### config.mk
export PLATFORM = asap7
export DESIGN_NAME = priority_arbiter_rr
export DESIGN_NICKNAME = d
export VERILOG_FILES = /design/src/rtl/priority_arbiter_rr.sv
export SDC_FILE = /design/constraint.sdc
export NUM_CORES = 1
export LEC_CHECK = 0
export CORE_AREA = 1 1 8.3 13.8
export CORNER = BC
export DETAILED_ROUTE_END_ITERATION = 8
export DIE_AREA = 0 0 9.3 14.8
export DONT_BUFFER_PORTS = 1
export PLACE_DENSITY = 0.53
export SLEW_MARGIN = 5
export SYNTH_ARGS = -nofsm -noshare
export SYNTH_HDL_FRONTEND = slang
export SYNTH_SLANG_ARGS = --single-unit
### constraint.sdc
# times in ps, capacitances in fF
create_clock -name clk -period 830 [get_ports clk]
set_clock_uncertainty 10 [all_clocks]
set_input_delay 166 -clock clk [delete_from_list [all_inputs] [get_ports clk]]
set_output_delay 166 -clock clk [all_outputs]
set_load 0.5 [all_outputs]
### src/rtl/priority_arbiter_rr.sv
// priority_arbiter_rr: registered N-way arbiter with fixed-priority or
// round-robin selection. It presents a held one-hot plus binary grant on a
// valid/ready handshake. Every output is a flop.
module priority_arbiter_rr #(
  parameter  int N = 8,
  localparam int W = $clog2(N)
) (
  input  logic         clk,
  input  logic         rst,
  input  logic         en,
  input  logic         rr_mode,
  input  logic [N-1:0] req,
  output logic         grant_valid,
  input  logic         grant_ready,
  output logic [W-1:0] grant_idx,
  output logic [N-1:0] grant_onehot
);

  typedef enum logic {IDLE = 1'b0, GRANT = 1'b1} state_t;

  state_t         state;
  logic [W-1:0]   ptr;
  logic [W-1:0]   base;
  logic [W-1:0]   cand;
  logic [W-1:0]   sel_idx;
  logic [N-1:0]   sel_onehot;
  logic           sel_hit;
  logic           start;
  int             pos;

  // Selection search. On an accept the pointer is about to become grant_idx,
  // so the same-cycle re-arbitration uses grant_idx directly as its base.
  // A zero base reproduces fixed priority (N-1 down to 0).
  always_comb begin
    base    = '0;
    sel_hit = 1'b0;
    sel_idx = '0;
    pos     = 0;
    cand    = '0;
    if (rr_mode)
      base = (state == GRANT) ? grant_idx : ptr;
    for (int k = 1; k <= N; k++) begin
      pos = int'(base) - k;
      if (pos < 0)
        pos = pos + N;
      cand = W'(pos);
      if (!sel_hit && req[cand]) begin
        sel_hit = 1'b1;
        sel_idx = cand;
      end
    end
  end

  // One-hot form of the selected index (only consumed when sel_hit is set).
  always_comb begin
    sel_onehot          = '0;
    sel_onehot[sel_idx] = 1'b1;
  end

  assign start = en && sel_hit;

  // FSM and registered grant outputs. Reset wins over a pending accept.
  always_ff @(posedge clk) begin
    if (rst) begin
      state        <= IDLE;
      ptr          <= '0;
      grant_valid  <= 1'b0;
      grant_idx    <= '0;
      grant_onehot <= '0;
    end else begin
      case (state)
        IDLE: begin
          if (start) begin
            state        <= GRANT;
            grant_valid  <= 1'b1;
            grant_idx    <= sel_idx;
            grant_onehot <= sel_onehot;
          end
        end
        GRANT: begin
          // Without an accept everything holds, whatever req/en/rr_mode do.
          if (grant_ready) begin
            ptr <= grant_idx;
            if (start) begin
              grant_idx    <= sel_idx;
              grant_onehot <= sel_onehot;
            end else begin
              state        <= IDLE;
              grant_valid  <= 1'b0;
              grant_idx    <= '0;
              grant_onehot <= '0;
            end
          end
        end
        default: state <= IDLE;
      endcase
    end
  end

endmodule

==> results.py, run 1 <==
metrics = {
    "clocking": {
        "clock_latency_ps": 38,
        "path_clk_slew_ps": 15,
        "cts_resized": 0,
        "cts-root-buf": "BUFx4",
        "clk_path_buf_depth": 2,
        "postCtsSetupRepairBufs": 0,
        "cts_hold_buf": 0,
        "numCtsBuffers": 3,
        "cts_tree": "built",
        "h-tree-depth": 1,
        "cts_sinks": 16,
    },
    "timing": {
        "holdWs_ps": 26.0,
        "hold_viol_final": 0,
        "max_freq_mhz": 2230,
        "fin_crit_ps": 449,
        "slew-limit-headroom_pct": 54.0,
        "period_share_pct": 54.1,
        "finalSetupViolCount": 0,
        "finalMaxSlewViolations": 0,
        "grt_setup_unrepaired": "no",
        "layout_setup_ws_ps": 381,
        "tightest_slew_ps": 147,
        "final.setup.tns_ps": 0,
    },
    "worst_setup_path": {
        "path_max_fanout": 19,
        "rr_endpoint": "grant_onehot[5]",
        "crit_chain": "INVx2 > AOI211x1 > AND2x2 > AO21x1 > AO22x2 > OR5x1 > OA211x2 > AO32x1 > OR4x1 > OAI22x1",
        "required_ps": 846,
        "r2r_start": "state",
        "reg2reg_slack_ps": 381,
        "crit_arrival_ps": 465,
        "cpPeakStageDelay_ps": 83,
        "cpLargestDelayFamily": "compound AO/OA/AOI/OAI gates",
        "crit_path_start": "state",
        "cp_num_buf_inv": 1,
        "critical_path_class": "register to register",
        "crit_path_start_kind": "register",
        "slowest_stage": "DFFHQNx1",
        "rr_worst_depth": 10,
        "end_kind": "register",
    },
    "power_and_ir_drop": {
        "power.total_mw": 0.115,
        "leakage_nw": 15.5,
        "ir_worst_vdd_mv": 0.814,
        "cellPowerDensity_nw_per_um2": 4060,
    },
    "logic_synthesis": {
        "ys_seq_elements": 16,
        "syn_avg_cell_area_um2": 0.117,
        "synth_top_area_share_pct": 17.6,
        "synthArstFlopShare_pct": 0,
        "yosysSeqAreaShare_pct": 17.6,
        "synth_most_common_cell": "AO21x1",
        "syn_nets": 239,
        "ys.flop_type": "DFFHQNx1",
        "yosysWarnings": 1,
        "synth_cells": 226,
        "ys_top_cells_by_area": "DFFHQNx1 (18%), AO21x1 (8.2%), OA211x2 (7.5%), OAI22x1 (7.1%), AND2x2 (6.9%)",
        "yosysUniqueCellTypes": 31,
        "post-synth-top-area-cell": "DFFHQNx1",
        "syn_area_um2": 26.5,
        "ys_top_cells_by_count": "AO21x1 (25), AND2x2 (21), INVx1 (18), OA211x2 (17), DFFHQNx1 (16)",
    },
    "routing": {
        "vias": 2096,
        "wl_per_cell_um": 2.05,
        "drt-initial-drc-count": 59,
        "dr.pass1.iters": 3,
        "ant_nets": 0,
        "drcViolationCount": 0,
        "wl_um": 633,
        "viasPerCell": 6.78,
    },
    "grt": {
        "grt_first_pass_wirelength_um": 970,
        "grt.overflow.total": 0,
        "grt_pass1_vias": 1968,
        "track_usage_pct": 5.58,
        "grt_max_degree": 25,
    },
    "floorplanning": {
        "dieArea_um2": 138,
        "fp.dieW_um": 9.30,
        "core_um2": 91.8,
        "num_io_pins": 25,
        "die_h_um": 14.8,
        "rows": 47,
        "start_util_pct": 28.9,
    },
    "status": {
        "status": "finished clean",
    },
    "finish": {
        "n_antenna_cell": 0,
        "drive_above_1_share_pct": 33.5,
        "nNetsFinal": 229,
        "area_growth_pct": 6.54,
    },
    "worst_hold_path": {
        "hold_start": "grant_onehot[0]",
        "hold-path-endpoint": "grant_onehot[0]",
        "whs_path_depth": 1,
        "hold_class": "register to register",
    },
    "placed_design": {
        "port_buffers": 0,
        "dp.final_hpwl_um": 511,
        "gp_congestion": 0.530,
        "pre_cts_slack_ps": 357,
    },
    "run": {
        "maxCapViolCount": 0,
    },
}
==> kinds of logic after synthesis <==
| kind of cell | share of synthesized area [%] |
|---|---|
| DFF | 17.6 |
| buffers and inverters | 9.23 |
| and+or+nand+nor | 25.5 |
| AOI/OAI and AO/OA | 47.7 |
==> cell usage in the layout (no fill, tap or decap), types with 5 or more instances in the layout <==
master	Yosys	final
AO211x2	6	6
AND3x1	6	6
OA21x2	11	11
DFFHQNx1	16	16
OAI22x1	13	13
OA211x2	17	17
NAND2x1	11	11
INVx1	18	18
AND4x1	6	6
OAI21x1	6	6
AO21x1	25	25
OR3x1	7	7
OR4x1	7	7
AND2x2	21	21
AO221x1	5	5
==> flip-flops by register name (all words and copies together), names as in the netlist <==
name / count
grant_valid: 1
state: 1
grant_onehot: 8
ptr: 3
grant_idx: 3
==> worst max path at each step <==
stage	endpoint	slack, ps	depth (start not counted)
final	grant_onehot[5]	381	10
after global routing	grant_onehot[7]	365	10
after CTS	grant_onehot[5]	381	10
after detailed placement	grant_onehot[5]	357	10
after global placement	grant_onehot[5]	359	10
after floorplan	grant_onehot[1]	366	12
==> through the flow <==
stage,instances,instance area (um^2),util [%]
after floorplan,226,26.5,-
after global placement,305,27.8,30.3
after detailed placement,305,27.8,30.3
after CTS,309,28.3,30.8
after global routing,309,28.3,30.8
final,309,28.3,30.8
==> final cells by class <==
type                       instances  area (um^2)
clock buffer                       4        0.423
fill                             470         63.6
inverter                          22         1.02
multi-input combinational        173         19.4
sequential                        16         4.67
tap                               94         2.74
==> power breakdown <==
group | switching, mW | leakage (nW) | internal, mW | total [mW]
clock | 0.00973 | 0.315 | 0.0116 | 0.0213
sequential | 0.00330 | 2.61 | 0.0331 | 0.0364
combinational | 0.0322 | 12.6 | 0.0247 | 0.0569
==> per-layer routing <==
metal	global-route usage [%]	vias to the layer above	routed length [um]
M4	1.10	24	34
M6	0	0	0
M2	9.61	1148	199
M5	1.66	0	28
M7	0	-	0
M3	14.1	94	370
M1	-	830	-
Note: power is estimated with default switching activity, not from simulation.
==> run 2, diff against run 1 <==
--- a/config.mk
+++ b/config.mk
@@ -5,12 +5,13 @@
 export SDC_FILE = /design/constraint.sdc
 export NUM_CORES = 1
 export LEC_CHECK = 0
-export CORE_AREA = 1 1 8.3 13.8
+export ABC_AREA = 1
+export CORE_AREA = 1 1 8.8 14.8
 export CORNER = BC
 export DETAILED_ROUTE_END_ITERATION = 8
-export DIE_AREA = 0 0 9.3 14.8
+export DIE_AREA = 0 0 9.8 15.8
 export DONT_BUFFER_PORTS = 1
-export PLACE_DENSITY = 0.53
+export PLACE_DENSITY = 0.55
 export SLEW_MARGIN = 5
 export SYNTH_ARGS = -nofsm -noshare
 export SYNTH_HDL_FRONTEND = slang
==> constraint.sdc (replaced) <==
# times in ps, capacitances in fF
create_clock -name clk -period 410 [get_ports clk]
set_clock_uncertainty 10 [all_clocks]
set_input_delay 82 -clock clk [delete_from_list [all_inputs] [get_ports clk]]
set_output_delay 82 -clock clk [all_outputs]
set_load 0.5 [all_outputs]
==> run 2 against run 1 <==
  * Clock power up 110%
  * Utilization is 1.9 points higher
  * Maximum frequency increased by 17%
  * Worst setup slack worse by 350 ps
  * Global-route usage decreased by 0.63 points
  * Hold slack improved by 0.79 ps
  * Sequential share of layout area shrank 2.8 points
  * Register-to-register slack worse by 350 ps
  * Sequential power grew 98%
==> results.py, run 2 <==
metrics = {
    "clocking": {
        "cts-root-buf": "BUFx4",
        "clock_latency_ps": 38,
        "path_clk_slew_ps": 16,
        "cts_resized": 0,
        "postCtsSetupRepairBufs": 0,
        "cts_hold_buf": 0,
        "numCtsBuffers": 3,
        "h-tree-depth": 1,
        "cts_sinks": 16,
        "cts_tree": "built",
        "clk_path_buf_depth": 2,
    },
    "finish": {
        "final_common_cell": "NAND2x1",
        "top_regs": "grant_onehot x8, grant_idx x3, ptr x3",
        "nFillCells": 553,
        "nNetsFinal": 302,
        "stdcell_count": 388,
        "area_growth_pct": 10.4,
        "layout_common_cells": "NAND2x1 (73), INVx1 (36), NOR2x1 (35)",
        "fin_area_um2": 34.1,
        "largest_register": "grant_onehot",
        "n_antenna_cell": 0,
        "drive_above_1_share_pct": 13.9,
        "largest_reg_flops": 8,
    },
    "grt": {
        "track_usage_pct": 4.95,
        "grt_max_degree": 14,
        "grt.overflow.total": 0,
        "grt_first_pass_wirelength_um": 994,
        "grt_pass1_vias": 2137,
    },
    "logic_synthesis": {
        "ys_top_cells_by_area": "NAND2x1 (21%), DFFHQNx1 (15%), OAI21x1 (12%), AOI21x1 (11%), NOR2x1 (9.9%)",
        "yosysUniqueCellTypes": 24,
        "syn_nets": 297,
        "syn_area_um2": 30.9,
        "synthArstFlopShare_pct": 0,
        "yosysSeqAreaShare_pct": 15.1,
        "synth_most_common_cell": "NAND2x1",
        "post-synth-top-area-cell": "NAND2x1",
        "ys_seq_elements": 16,
        "synth_cells": 284,
        "synth_top_area_share_pct": 20.7,
        "ys.flop_type": "DFFHQNx1",
        "ys_top_cells_by_count": "NAND2x1 (73), INVx1 (36), NOR2x1 (35), OAI21x1 (32), AOI21x1 (30)",
        "yosysWarnings": 1,
        "syn_avg_cell_area_um2": 0.109,
    },
    "routing": {
        "drt-initial-drc-count": 16,
        "wl_m3_um": 366,
        "wl_um": 602,
        "wl_m2_um": 182,
        "ant_nets": 0,
        "m4_length_um": 31,
        "maxUsedRoutingLayer": "M5",
        "vias": 2105,
        "drcViolationCount": 0,
        "wl_per_cell_um": 1.55,
        "dr.pass1.iters": 3,
        "viasPerCell": 5.43,
    },
    "worst_setup_path": {
        "crit_arrival_ps": 402,
        "crit_path_start_kind": "register",
        "end_kind": "register",
        "required_ps": 429,
        "path_max_fanout": 12,
        "critical_path_class": "register to register",
    },
    "status": {
        "status": "finished clean",
    },
    "floorplanning": {
        "rows": 50,
        "die_h_um": 15.8,
        "start_util_pct": 29.6,
        "dieArea_um2": 155,
        "num_io_pins": 25,
        "fp.dieW_um": 9.80,
        "core_um2": 104,
    },
    "placed_design": {
        "dp.final_hpwl_um": 543,
        "dp_cells": 384,
        "pre_cts_slack_ps": 24.7,
        "dpl-instance-area_um2": 33.7,
        "port_buffers": 0,
        "gp_congestion": 0.536,
    },
    "power_and_ir_drop": {
        "power.total_mw": 0.297,
        "ir_worst_vdd_mv": 1.40,
        "cellPowerDensity_nw_per_um2": 8720,
        "leakage_nw": 19.6,
    },
    "timing": {
        "finalSetupViolCount": 0,
        "max_freq_mhz": 2610,
        "final.setup.tns_ps": 0,
        "finalMaxSlewViolations": 0,
        "grt_setup_unrepaired": "no",
        "hold_viol_final": 0,
        "slew-limit-headroom_pct": 80.0,
        "period_share_pct": 93.4,
        "layout_setup_ws_ps": 27.1,
        "tightest_slew_ps": 63.9,
        "fin_crit_ps": 383,
    },
    "run": {
        "maxCapViolCount": 0,
    },
    "worst_hold_path": {
        "hold_class": "input port to register",
    },
}
[run 2: cell count changes after synthesis, moves of 13 or more]
cell	before	now
AOI21x1	4	30
AND2x2	21	8
OA211x2	17	3
AO21x1	25	4
INVx1	18	36
OAI22x1	13	0
NAND2x1	11	73
OAI21x1	6	32
NOR2x1	3	35
[run 2: kinds of logic after synthesis]
family / after synthesis / share of synthesized area [%]
AO/OA/AOI/OAI: 73 / 27.5
flip-flops: 16 / 15.1
XOR/XNOR: 6 / 3.12
buffers and inverters: 46 / 8.17
AND/OR/NAND/NOR: 143 / 46.1
[run 2: worst paths after layout]
| check | depth (start not counted) | endpoint | from | slack, ps |
|---|---|---|---|---|
| min reg2reg | 3 | grant_valid | grant_valid | 35 |
| min | 1 | grant_onehot[0] | rst | 27 |
| max reg2reg | 17 | grant_idx[0] | state | 27 |
| max | 17 | grant_idx[0] | state | 27 |
[run 2: area by class of cell]
cell class | instances | area (um^2) | share of cell area, %
clock buffer | 4 | 0.423 | 1.24
multi-input combinational | 222 | 23.7 | 69.5
inverter | 38 | 1.69 | 4.96
tap | 100 | 2.92 | 8.55
sequential | 16 | 4.67 | 13.7
timing repair buffer | 8 | 0.700 | 2.05
[run 2: report_power, final]
group | switching (mW) | internal (mW) | total [mW]
combinational | 0.123 | 0.0582 | 0.181
clock | 0.0203 | 0.0234 | 0.0437
sequential | 0.00344 | 0.0687 | 0.0722
total | 0.147 | 0.150 | 0.297
[run 2: per-layer routing]
| metal | global-route usage (%) | vias up |
|---|---|---|
| M1 | - | 912 |
| M2 | 8.42 | 1117 |
| M3 | 12.7 | 63 |
| M4 | 0.700 | 13 |
| M5 | 1.67 | 0 |
| M6 | 0 | 0 |
| M7 | 0 | - |
[run 2: worst max-delay path, stage by stage, from the launching register on]
cell,delay (ps)
DFFHQNx1,56
BUFx3,27
OAI21x1,12
NOR2x1,15
BUFx3,27
NAND2x1,14
XOR2x2,26
AOI21x1,18
NOR2x2,19
NAND3x2,22
NOR2x2,18
NAND3x1,13
NOR2x1,10
AOI21x1,22
NAND2x1,17
NOR2x1,20
INVx1,11
AOI21x1,9
[run 2: per-stage QoR]
| step | hold slack [ps] | utilization [%] |
|---|---|---|
| after floorplan | 32.5 | - |
| final | 26.8 | 32.7 |
| after global routing | 26.3 | 32.7 |
| after global placement | 35.2 | 32.3 |
| after detailed placement | 35.1 | 32.3 |
| after CTS | 26.6 | 32.7 |
==> run 3, diff against run 2 <==
--- a/config.mk
+++ b/config.mk
@@ -6,12 +6,13 @@
 export NUM_CORES = 1
 export LEC_CHECK = 0
 export ABC_AREA = 1
-export CORE_AREA = 1 1 8.8 14.8
+export CORE_AREA = 1 1 7.8 13
 export CORNER = BC
 export DETAILED_ROUTE_END_ITERATION = 8
-export DIE_AREA = 0 0 9.8 15.8
+export DIE_AREA = 0 0 8.8 14
 export DONT_BUFFER_PORTS = 1
-export PLACE_DENSITY = 0.55
+export GPL_TIMING_DRIVEN = 0
+export PLACE_DENSITY = 0.65
 export SLEW_MARGIN = 5
 export SYNTH_ARGS = -nofsm -noshare
 export SYNTH_HDL_FRONTEND = slang
==> run 3 against run 2 <==
  * Utilization is 9.5 points higher
  * First-iteration DRC count is 81% higher
  * Maximum frequency is 0.79% lower
  * Clock power is 2% lower
  * Cell count is 3.1% lower
  * Highest routed layer unchanged
  * Worst setup slack worse by 3.0 ps
==> results.py, run 3 (synthesis gave the netlist of run 2 again) <==
metrics = {
    "status": {
        "status": "finished clean",
    },
    "worst_setup_path": {
        "end_kind": "register",
        "crit_path_start_kind": "register",
        "cp_num_buf_inv": 3,
        "r2r_start": "state",
        "path_max_fanout": 10,
        "crit_chain": "BUFx6f > OAI21x1 > NOR2x1 > BUFx6f > NAND2x1 > XOR2x2 > AOI21x1 > NOR2x2 > NAND3x2 > NOR2x2 > NAND3x1 > NOR2x1 > AOI21x1 > NAND2x2 > AND2x4 > BUFx6f > NAND2x1 > AOI21x1",
        "cpPeakStageDelay_ps": 41,
        "critical_path_class": "register to register",
        "required_ps": 436,
        "crit_path_start": "state",
        "slowest_stage": "DFFHQNx1",
        "cpLargestDelayFamily": "simple AND/OR/NAND/NOR gates",
        "crit_arrival_ps": 412,
    },
    "clocking": {
        "cts_hold_buf": 0,
        "clk_path_buf_depth": 2,
        "postCtsSetupRepairBufs": 0,
        "h-tree-depth": 1,
        "clock_latency_ps": 38,
        "numCtsBuffers": 3,
        "path_clk_slew_ps": 15,
        "cts_tree": "built",
        "cts_sinks": 16,
        "cts-root-buf": "BUFx4",
        "cts_resized": 0,
    },
    "placed_design": {
        "dpl-instance-area_um2": 33.4,
        "dp_cells": 372,
        "port_buffers": 0,
        "gp_congestion": 0.522,
        "dp.final_hpwl_um": 484,
        "pre_cts_slack_ps": -14.7,
    },
    "routing": {
        "wl_m2_um": 170,
        "ant_nets": 0,
        "wl_um": 527,
        "vias": 2056,
        "drt-initial-drc-count": 29,
        "dr.pass1.iters": 2,
        "m4_length_um": 24,
        "viasPerCell": 5.47,
        "drcViolationCount": 0,
        "wl_m3_um": 316,
        "wl_per_cell_um": 1.40,
    },
    "power_and_ir_drop": {
        "power.total_mw": 0.297,
        "ir_worst_vdd_mv": 1.60,
        "cellPowerDensity_nw_per_um2": 8780,
        "leakage_nw": 19.6,
    },
    "finish": {
        "layout_common_cells": "NAND2x1 (73), INVx1 (36), NOR2x1 (35)",
        "area_growth_pct": 9.68,
        "largest_reg_flops": 8,
        "nFillCells": 445,
        "drive_above_1_share_pct": 13.9,
        "largest_register": "grant_onehot",
        "n_antenna_cell": 0,
        "stdcell_count": 376,
        "fin_util_pct": 42.2,
        "fin_area_um2": 33.9,
        "top_regs": "grant_onehot x8, grant_idx x3, ptr x3",
        "final_common_cell": "NAND2x1",
        "nNetsFinal": 302,
    },
    "floorplanning": {
        "start_util_pct": 38.5,
        "num_io_pins": 25,
        "die_h_um": 14,
        "core_um2": 80.2,
        "dieArea_um2": 123,
        "fp.dieW_um": 8.80,
        "rows": 44,
    },
    "timing": {
        "period_share_pct": 94.1,
        "layout_setup_ws_ps": 24.0,
        "fin_crit_ps": 386,
        "hold_viol_final": 0,
        "slew-limit-headroom_pct": 76.0,
        "tightest_slew_ps": 76.7,
        "finalMaxSlewViolations": 0,
        "grt_setup_unrepaired": "no",
        "finalSetupViolCount": 0,
        "max_freq_mhz": 2590,
    },
    "run": {
        "maxCapViolCount": 0,
    },
    "grt": {
        "grt_pass1_vias": 2059,
        "grt_max_degree": 11,
        "grt.overflow.total": 0,
        "grt_first_pass_wirelength_um": 894,
        "track_usage_pct": 5.55,
    },
    "worst_hold_path": {
        "hold_start": "grant_valid",
        "hold_class": "register to register",
    },
}
==> run 3: path summary, 6_finish.rpt <==
kind | end | slack [ps] | cells after the start
setup / recovery | grant_onehot[4] | 24 | 18
hold / removal | grant_valid | 36 | 3
setup reg to reg | grant_onehot[4] | 24 | 18
hold reg to reg | grant_valid | 36 | 3
==> run 3: per-stage QoR <==
step           TNS [ps]  hold WS (ps)
2_1_floorplan         0          32.5
3_3_place_gp       -117          35.4
3_5_place_dp       -134          35.8
4_1_cts               0          36.2
5_1_grt               0          37.8
6_report              0          35.6
==> run 3: layer usage <==
layer / share of wire (%) / up-vias / global-route usage [%]
M1: - / 912 / -
M2: 32 / 1084 / 9.66
M3: 60 / 49 / 14.1
M4: 4.6 / 11 / 0.939
M5: 3.0 / 0 / 1.48
M6: 0 / 0 / 0
M7: 0 / - / 0
==> run 3: final cells by class <==
class | count | area, um^2 | share of cell area, %
well taps | 88 | 2.57 | 7.58
clock buffers | 4 | 0.423 | 1.25
plain buffers | 8 | 0.831 | 2.45
multi-input cells | 222 | 23.7 | 70.0
inverters | 38 | 1.69 | 4.99
flip-flops and latches | 16 | 4.67 | 13.8
==> run 3: worst min-delay path: stages (launching register included) <==
cell	delay (ps)
DFFHQNx1	35
INVx1	9
OAI21x1	7
AOI21x1	6
==> run 3: report_power, final <==
| group | leakage [nW] | internal, mW | switching (mW) | total [mW] |
|---|---|---|---|---|
| Clock | 0.315 | 0.0234 | 0.0196 | 0.0430 |
| Sequential | 2.61 | 0.0687 | 0.00284 | 0.0716 |
| Combinational | 16.7 | 0.0588 | 0.124 | 0.183 |
| Total | 19.6 | 0.151 | 0.146 | 0.297 |
